`config.mk`:
```
export PLATFORM = asap7
export DESIGN_NAME = rca_4bit
export DESIGN_NICKNAME = d
export VERILOG_FILES = /design/src/rtl/rca_4bit.sv
export SDC_FILE = /design/constraint.sdc
export NUM_CORES = 1
export LEC_CHECK = 0
export ABC_AREA = 1
export BUFFER_PORTS_ARGS = -buffer_cell BUFx2_ASAP7_75t_R
export CORE_MARGIN = 1.5
export CORE_UTILIZATION = 30
export CORNER = TC
export CTS_CLUSTER_DIAMETER = 15
export DETAILED_ROUTE_END_ITERATION = 12
export HOLD_SLACK_MARGIN = 5.0
export MAX_ROUTING_LAYER = M5
export SYNTH_ARGS = -nofsm -noshare
export SYNTH_HDL_FRONTEND = slang
export SYNTH_SLANG_ARGS = --single-unit
```
`constraint.sdc`:
```
# times in ps, capacitances in fF
create_clock -name clk -period 345 [get_ports clk]
set_input_delay 69 -clock clk [delete_from_list [all_inputs] [get_ports clk]]
set_output_delay 69 -clock clk [all_outputs]
set_load 2 [all_outputs]
```
`src/rtl/rca_4bit.sv`:
```
// Registered WIDTH-bit ripple-carry adder: {c_out, sum} = x + y + c_in, one-cycle latency.
// Define RCA_OVERFLOW_EN to add a registered two's-complement overflow output.
module rca_4bit #(
  parameter int WIDTH = 4
) (
  input  logic             clk,
  input  logic             rst,
  input  logic             in_valid,
  input  logic [WIDTH-1:0] x,
  input  logic [WIDTH-1:0] y,
  input  logic             c_in,
  output logic             out_valid,
  output logic [WIDTH-1:0] sum,
  output logic             c_out
`ifdef RCA_OVERFLOW_EN
  ,
  output logic             overflow
`endif
);

  // One full-adder cell; returns {carry_out, sum_bit}.
  function automatic logic [1:0] full_add(input logic a, input logic b, input logic ci);
    full_add = {(a & b) | (ci & (a ^ b)), a ^ b ^ ci};
  endfunction

  logic [WIDTH:0]   carry_s;
  logic [WIDTH-1:0] sum_s;

  logic             valid_q, valid_d;
  logic [WIDTH-1:0] sum_q, sum_d;
  logic             c_out_q, c_out_d;
`ifdef RCA_OVERFLOW_EN
  logic             ovf_q, ovf_d;
`endif

  // Carry ripples cell by cell from bit 0 to bit WIDTH-1.
  always_comb begin
    carry_s    = {(WIDTH+1){1'b0}};
    sum_s      = {WIDTH{1'b0}};
    carry_s[0] = c_in;
    for (int i = 0; i < WIDTH; i++) begin
      {carry_s[i+1], sum_s[i]} = full_add(x[i], y[i], carry_s[i]);
    end
  end

  // Next-state: load on valid input, otherwise hold the result and drop valid.
  always_comb begin
    valid_d = 1'b0;
    sum_d   = sum_q;
    c_out_d = c_out_q;
`ifdef RCA_OVERFLOW_EN
    ovf_d   = ovf_q;
`endif
    if (in_valid) begin
      valid_d = 1'b1;
      sum_d   = sum_s;
      c_out_d = carry_s[WIDTH];
`ifdef RCA_OVERFLOW_EN
      ovf_d   = carry_s[WIDTH] ^ carry_s[WIDTH-1];
`endif
    end else begin
      valid_d = 1'b0;
    end
  end

  // Output register with synchronous reset taking priority over in_valid.
  always_ff @(posedge clk) begin
    if (rst) begin
      valid_q <= 1'b0;
      sum_q   <= {WIDTH{1'b0}};
      c_out_q <= 1'b0;
`ifdef RCA_OVERFLOW_EN
      ovf_q   <= 1'b0;
`endif
    end else begin
      valid_q <= valid_d;
      sum_q   <= sum_d;
      c_out_q <= c_out_d;
`ifdef RCA_OVERFLOW_EN
      ovf_q   <= ovf_d;
`endif
    end
  end

  assign out_valid = valid_q;
  assign sum       = sum_q;
  assign c_out     = c_out_q;
`ifdef RCA_OVERFLOW_EN
  assign overflow  = ovf_q;
`endif

endmodule

```
==> flow_summary_export.csv, run 1 <==
group,metric,value,unit
detailed_routing,ant_nets,0,
worst_setup_path,reg2reg_slack,240,ps
sta,clock.fmax,3740,MHz
global_route,grt_overflow,0,
sta,hold_viol,0,
synth,ys_seq_elements,6,
floorplan,fp.dieW,7.30,µm
sta,period_needed,267,ps
worst_setup_path,cp-start-kind,"input port",
worst_setup_path,rr_endpoint,"c_out",
worst_setup_path,critPathMaxFanout,1,
detailed_routing,avgViaCountPerCell,3.69,
clock_network,postCtsHoldBufs,0,
clock_network,clk_latency,35,ps
detailed_routing,drt_iter0_drc,8,
clock_network,cts_tree,"built",
clock_network,cts_resized,0,
sta,tightest_slew,57.3,ps
detailed_routing,drc_errors,0,
job,maxCapViolCount,0,
synth,syn-num-nets,53,
sta,fin_tns_setup,0,ps
clock_network,root_buffer,"BUFx2",
worst_setup_path,reg2reg_depth,3,
power,power,0.0600,mW
worst_hold_path,hold_end,"sum[3]",
synth,netlist_instances,37,
place,hpwl,75.3,µm
synth,synth_cell_types,11,
floorplan,dieArea,53.3,µm²
sta,finalSetupViolCount,0,
floorplan,num_rows,15,
power,p_leak,5.64,nW
synth,synth_area_per_cell,0.150,µm²
global_route,grt_pass1_wl,151,µm
floorplan,die_height,7.30,µm
sta,maxSlewViolCount,0,
place,dp_cells,83,
place,pre_cts_ws,32.1,ps
place,routabilityCongestion,0.560,
finish,syn_to_final_growth,37.3,%
worst_setup_path,endpoint_kind,"flop",
synth,yosysWarnings,1,
power,ir_drop,0.00179,V
worst_setup_path,crit_arrival,290,ps
place,place_area,7.41,µm²
clock_network,clock_sinks,6,
detailed_routing,wl_per_cell,0.942,µm
floorplan,coreArea,17.3,µm²
finish,drive_gt1_share,66.1,%
sta,setup_ws,77.9,ps
finish,fin_cells,86,
finish,fin_area,7.63,µm²
synth,ys_seq_area_share,31.5,%
worst_setup_path,r2r-start,"c_out",
outcome,status,"finished, final reports clean",
global_route,grt_max_degree,12,
clock_network,cts_max_level,1,
sta,rsz0062_at_grt,"false",
finish,antennaDiodeCount,0,
sta,max_slew_margin,82.1,%
detailed_routing,routed_wirelength,81,µm
floorplan,start_util,32.2,%
detailed_routing,firstDrtPassIters,2,
global_route,grt_pass1_vias,370,
worst_hold_path,min_from,"rst",
clock_network,postCtsSetupBuffers,0,
worst_hold_path,hold_class,"input port to flop",
clock_network,clkTransAtPathRegs,13,ps
worst_hold_path,min_delay_path_depth,4,
power,power_density,7870,mW/mm²
clock_network,cts_buffer_depth,2,
sta,min_period_over_period,77.4,%
place,port_buffers,17,
finish,fin_nets,74,
worst_setup_path,worstSetupPathType,"input port to flop",
sta,clock_skew,0,ps
synth,synth_area,5.56,µm²
detailed_routing,via_count,317,
clock_network,cts_inserted_buffers,3,
worst_setup_path,required,368,ps
global_route,grt_use_total,3.15,%
floorplan,ios,18,
-- layer usage --
layer	routed length (µm)	part of all wire, %	GRT usage, %	up-vias
M1	-	-	-	135
M2	30	37	4.75	153
M3	28	35	3.50	20
M4	11	14	1.54	9
M5	11	14	2.48	0
M6	0	0	-	0
M7	0	0	-	-
-- report_power, final --
| group | total, mW | switching [mW] | leakage [nW] | internal [mW] |
|---|---|---|---|---|
| combinational | 0.0199 | 0.0101 | 4.07 | 0.00976 |
| clock | 0.0159 | 0.00708 | 0.205 | 0.00881 |
| sequential | 0.0243 | 0.00142 | 1.36 | 0.0228 |
| total | 0.0600 | 0.0186 | 5.64 | 0.0414 |
-- layout make-up --
type / instances / area, µm²
inverter: 10 / 0.656
timing repair buffer: 17 / 1.24
fill: 104 / 9.65
multi-input combinational: 20 / 2.89
sequential: 6 / 1.75
clock buffer: 3 / 0.219
tap: 30 / 0.875
-- flip-flops by register name (all words and copies together) (netlist names) --
signal / flops
sum: 4
c_out: 1
out_valid: 1
-- placed cells by master (no fill, tap or decap), drive strengths merged --
| master | n |
|---|---|
| AND2 | 6 |
| BUF | 20 |
| DFFHQN | 6 |
| FA | 4 |
| INV | 10 |
| NOR2 | 5 |
| OAI21 | 5 |
-- logic make-up (layout without fill, tap and decap cells) --
family                     count (synthesis)  after routing  share of synthesized area [%]
and+or+nand+nor                           11             11                           26.8
buffers and inverters                     11             30                           16.5
DFF                                        6              6                           31.5
adders and majority gates                  4              4                           14.7
AOI/OAI and AO/OA                          5              5                           10.5
-- worst max-delay path by stage --
stage	from	endpoint	slack, ps	cells after the start
5_1_grt	x[0]	sum[3]	67	10
3_5_place_dp	x[0]	sum[3]	32	10
3_3_place_gp	x[0]	sum[3]	35	10
4_1_cts	x[0]	sum[3]	76	10
2_1_floorplan	x[0]	sum[3]	64	9
6_report	x[0]	sum[3]	78	10
-- critical path: stages --
cell    delay [ps]
BUFx2           18
FAx1            22
INVx1           17
FAx1            22
INVx1           17
FAx1            22
INVx1           17
FAx1            47
AND2x4          28
NOR2x2           9
-- per-stage QoR --
stage	hold slack [ps]	util, %
after global placement	70.0	42.9
after CTS	66.0	44.1
after detailed placement	70.2	42.9
after floorplan	72.5	-
after global routing	67.0	44.1
final	66.5	44.1
-- cells in the mapped netlist, drive strengths merged --
| cell type | n | area [µm²] |
|---|---|---|
| FA | 4 | 0.816 |
| OAI21 | 5 | 0.583 |
| INV | 10 | 0.656 |
| NOR2 | 5 | 0.729 |
| BUF | 1 | 0.262 |
| AND2 | 6 | 0.758 |
| DFFHQN | 6 | 1.75 |
Power figures use the tool's default switching activity.
==> inputs of run 2 (changes only) <==
- clock period: 345 -> 270 ps (I/O delays scaled with it)
==> run 2 against run 1 <==
Die area unchanged; non-clock buffer count unchanged; global-route usage about the same; cell area unchanged; core utilization unchanged.
==> flow_summary_export.csv, run 2 (synthesized netlist as in run 1, its figures left out) <==
group,metric,value,unit
detailed_routing,drc_errors,0,
finish,nFillCells,99,
outcome,status,"finished, final reports clean",
floorplan,num_rows,15,
floorplan,ios,18,
worst_setup_path,crit_arrival,275,ps
clock_network,cts_resized,0,
power,ir_drop,0.00217,V
clock_network,clkTransAtPathRegs,12,ps
finish,syn_to_final_growth,37.3,%
global_route,grt_pass1_vias,368,
job,maxCapViolCount,0,
sta,fin_tns_setup,0,ps
detailed_routing,via_count,311,
clock_network,postCtsHoldBufs,0,
place,routabilityCongestion,0.575,
global_route,grt_pass1_wl,144,µm
sta,tightest_slew,58.0,ps
finish,drive_gt1_share,66.1,%
finish,largest_register_ffs,4,
clock_network,postCtsSetupBuffers,0,
power,power_frac_seq,40.5,%
worst_setup_path,required,293,ps
sta,rsz0062_at_grt,"false",
worst_setup_path,worstSetupPathType,"input port to flop",
detailed_routing,firstDrtPassIters,2,
power,p_int,0.0529,mW
worst_setup_path,endpoint_kind,"flop",
power,power_density,10000,mW/mm²
global_route,grt_use_total,3.17,%
sta,min_period_over_period,93.4,%
detailed_routing,wl_per_cell,0.930,µm
worst_setup_path,cp-start-kind,"input port",
floorplan,coreArea,17.3,µm²
sta,hold_slack,51.1,ps
floorplan,die_height,7.30,µm
power,share_comb_of_total_power,33.2,%
finish,fin_nets,74,
global_route,grt_overflow,0,
clock_network,cts_buffer_depth,2,
sta,finalSetupViolCount,0,
power,p_leak,5.64,nW
worst_hold_path,hold_class,"input port to flop",
place,hpwl,75.8,µm
sta,maxSlewViolCount,0,
sta,period_needed,252,ps
detailed_routing,routed_wirelength,80,µm
finish,utilization,44.1,%
detailed_routing,avgViaCountPerCell,3.62,
sta,clock.fmax,3970,MHz
floorplan,fp.dieW,7.30,µm
worst_setup_path,critPathMaxFanout,1,
sta,max_slew_margin,81.9,%
power,clockPowerShare,26.3,%
detailed_routing,drt_iter0_drc,16,
clock_network,root_buffer,"BUFx2",
clock_network,cts_inserted_buffers,3,
global_route,grt_max_degree,12,
sta,hold_viol,0,
clock_network,clk_latency,35,ps
finish,mostFrequentLayoutCell,"BUFx2",
floorplan,start_util,32.2,%
clock_network,clock_sinks,6,
finish,final_cell_mix,"BUFx2 (20), DFFHQNx1 (6), OAI21x1 (5), NOR2x2 (5)",
clock_network,cts_tree,"built",
clock_network,cts_max_level,1,
power,power_switching,0.0236,mW
place,port_buffers,17,
floorplan,dieArea,53.3,µm²
power,swShare,30.8,%
finish,antennaDiodeCount,0,
detailed_routing,ant_nets,0,
sta,clock_skew,0,ps
==> run 2: worst paths after layout <==
| check | end | start | depth (start not counted) | slack, ps |
|---|---|---|---|---|
| worst max register to register | sum[3] | sum[3] | 3 | 165 |
| worst min register to register | sum[1] | sum[1] | 3 | 70 |
| worst max-delay path | sum[3] | x[0] | 10 | 18 |
| worst min-delay path | c_out | rst | 4 | 51 |
==> run 2: metal layers <==
layer / global-route usage (%) / vias up / routed length, µm
M2: 4.39 / 147 / 30
M1: - / 135 / -
M5: 2.81 / 0 / 10
M3: 3.56 / 20 / 28
M7: - / - / 0
M6: - / 0 / 0
M4: 1.62 / 9 / 11
==> run 2: power groups by stage <==
stage          clock (mW)  combinational, mW  sequential, mW
2_1_floorplan           0             0.0196          0.0316
3_3_place_gp            0             0.0256          0.0316
3_5_place_dp            0             0.0258          0.0316
4_1_cts            0.0205             0.0258          0.0310
5_1_grt            0.0217             0.0268          0.0311
6_report           0.0201             0.0254          0.0310
==> run 2: critical path, cell delays in order <==
cell and delay (ps):
BUFx2 18, FAx1 22, INVx1 17, FAx1 22
INVx1 17, FAx1 22, INVx1 17, FAx1 48
AND2x4 28, NOR2x2 9
==> run 2: area by class of cell <==
cell class	count	area, µm²	share of cell area [%]
Multi-Input combinational cell	20	2.89	37.9
Tap cell	30	0.875	11.5
Sequential cell	6	1.75	22.9
Clock buffer	3	0.219	2.87
Inverter	10	0.656	8.60
Timing Repair Buffer	17	1.24	16.3
==> run 2: through the flow <==
stage	total power, mW	setup slack (ps)	instances	instance area (µm²)
CTS	0.0773	14.9	86	7.63
detailed placement	0.0574	-29.3	83	7.41
global placement	0.0573	-25.4	83	7.41
floorplan	0.0512	3.71	37	5.55
finish	0.0765	18.0	86	7.63
global route	0.0796	4.34	86	7.63
==> inputs of run 3 (changes only) <==
--- a/config.mk
+++ b/config.mk
@@ -9,3 +9,2 @@
 export BUFFER_PORTS_ARGS = -buffer_cell BUFx2_ASAP7_75t_R
-export CORE_MARGIN = 1.5
 export CORE_UTILIZATION = 30
==> constraint.sdc (replaced) <==
# times in ps, capacitances in fF
create_clock -name clk -period 270 [get_ports clk]
set_input_delay 13.5 -clock clk [delete_from_list [all_inputs] [get_ports clk]]
set_output_delay 13.5 -clock clk [all_outputs]
set_load 2 [all_outputs]
==> run 3 against run 2 <==
Routed wire length fell by 8.8%; setup slack improved by 35 ps; critical path depth did not move; total power barely moved; flip-flop and latch count did not move; combinational power barely moved; die area fell by 26%; core utilization did not move; maximum frequency rose by 16%; cell area did not move; clock power barely moved; largest cell class unchanged; highest routed layer unchanged.
==> flow_summary_export.csv, run 3 (synthesized netlist as in run 1, its figures left out) <==
group,metric,value,unit
sta,period_needed,217,ps
global_route,grt_pass1_wl,135,µm
clock_network,postCtsHoldBufs,0,
power,power,0.0765,mW
sta,hold_viol,0,
worst_hold_path,min_from,"rst",
finish,mostFrequentLayoutCell,"BUFx2",
clock_network,cts_inserted_buffers,3,
worst_hold_path,hold_end,"c_out",
worst_setup_path,critPathMaxFanout,1,
sta,finalSetupViolCount,0,
sta,clock.fmax,4600,MHz
finish,fin_nets,74,
clock_network,clk_latency,35,ps
worst_setup_path,cp-start-kind,"input port",
finish,syn_to_final_growth,37.3,%
detailed_routing,firstDrtPassIters,2,
worst_setup_path,endpoint_kind,"flop",
detailed_routing,routed_wirelength,73,µm
detailed_routing,wirelength_m2,31,µm
clock_network,cts_tree,"built",
floorplan,die_height,6.30,µm
finish,antennaDiodeCount,0,
sta,rsz0062_at_grt,"false",
sta,fin_tns_setup,0,ps
global_route,grt_use_total,3.62,%
sta,maxSlewViolCount,0,
worst_setup_path,rr_endpoint,"c_out",
clock_network,cts_max_level,1,
detailed_routing,drc_errors,0,
sta,min_period_over_period,80.5,%
worst_hold_path,min_delay_path_depth,4,
worst_setup_path,reg2reg_depth,3,
detailed_routing,dr_wl_m4,5,µm
global_route,grt_pass1_vias,352,
clock_network,cts_resized,0,
detailed_routing,via_count,327,
power,p_leak,5.64,nW
outcome,status,"finished, final reports clean",
sta,max_slew_margin,81.8,%
clock_network,root_buffer,"BUFx2",
worst_setup_path,worstSetupPathType,"input port to flop",
clock_network,clkTransAtPathRegs,12,ps
floorplan,num_rows,15,
global_route,grt_overflow,0,
place,routabilityCongestion,0.550,
detailed_routing,avgViaCountPerCell,3.80,
detailed_routing,top_layer_used,"M5",
place,pre_cts_ws,7.29,ps
finish,drive_gt1_share,66.1,%
floorplan,start_util,32.2,%
finish,fin_area,7.63,µm²
floorplan,ios,18,
power,ir_drop,0.00259,V
detailed_routing,drt_iter0_drc,4,
clock_network,postCtsSetupBuffers,0,
place,place_area,7.41,µm²
worst_setup_path,reg2reg_slack,164,ps
clock_network,cts_buffer_depth,2,
place,port_buffers,17,
sta,tightest_slew,58.1,ps
finish,final_cell_mix,"BUFx2 (20), DFFHQNx1 (6), OAI21x1 (5), NOR2x2 (5)",
job,maxCapViolCount,0,
floorplan,fp.dieW,6.30,µm
floorplan,dieArea,39.7,µm²
clock_network,clock_sinks,6,
worst_setup_path,required,293,ps
detailed_routing,dr_wl_m3,31,µm
detailed_routing,wl_per_cell,0.849,µm
global_route,grt_max_degree,12,
sta,clock_skew,0,ps
sta,setup_ws,52.8,ps
floorplan,coreArea,17.3,µm²
worst_setup_path,crit_arrival,240,ps
worst_hold_path,hold_class,"input port to flop",
worst_setup_path,r2r-start,"c_out",
finish,largest_register_ffs,4,
power,power_density,10000,mW/mm²
detailed_routing,ant_nets,0,
place,hpwl,68.4,µm
[run 3: cell counts in the layout (fill, tap and decap cells not counted)]
No cell type changed its count.
[run 3: area by class of cell]
class	instances	area (µm²)
fill	100	9.65
multi-input combinational	20	2.89
sequential	6	1.75
timing repair buffer	17	1.24
tap	30	0.875
inverter	10	0.656
clock buffer	3	0.219
[run 3: worst max-delay path by stage]
stage	endpoint	cells after the start	from
after CTS	sum[3]	10	x[0]
after detailed placement	sum[3]	10	x[0]
after floorplan	sum[3]	9	x[0]
final	sum[3]	10	x[0]
after global placement	sum[3]	10	x[0]
after global routing	sum[3]	10	x[0]
[run 3: where the power goes]
group | total, mW | internal, mW | leakage (nW) | switching, mW
clock | 0.0200 | 0.0112 | 0.205 | 0.00872
sequential | 0.0310 | 0.0292 | 1.36 | 0.00184
combinational | 0.0255 | 0.0125 | 4.07 | 0.0130
total | 0.0765 | 0.0529 | 5.64 | 0.0236
[run 3: critical path: stages]
cell and delay [ps]:
BUFx2 18, FAx1 22, INVx1 17, FAx1 24
INVx1 17, FAx1 22, INVx1 17, FAx1 49
AND2x4 29, NOR2x2 9
[run 3: metrics by stage]
stage	hold slack, ps	util (%)	cells
finish	11.1	44.1	86
global route	12.4	44.1	86
CTS	11.4	44.1	86
detailed placement	50.5	42.9	83
global placement	50.3	42.9	83
floorplan	29.9	-	37
[run 3: routing by layer]
layer | GRT usage [%] | vias to the layer above
M1 | - | 135
M5 | 2.42 | 0
M3 | 4.53 | 20
M7 | - | -
M4 | 1.34 | 9
M6 | - | 0
M2 | 5.65 | 163
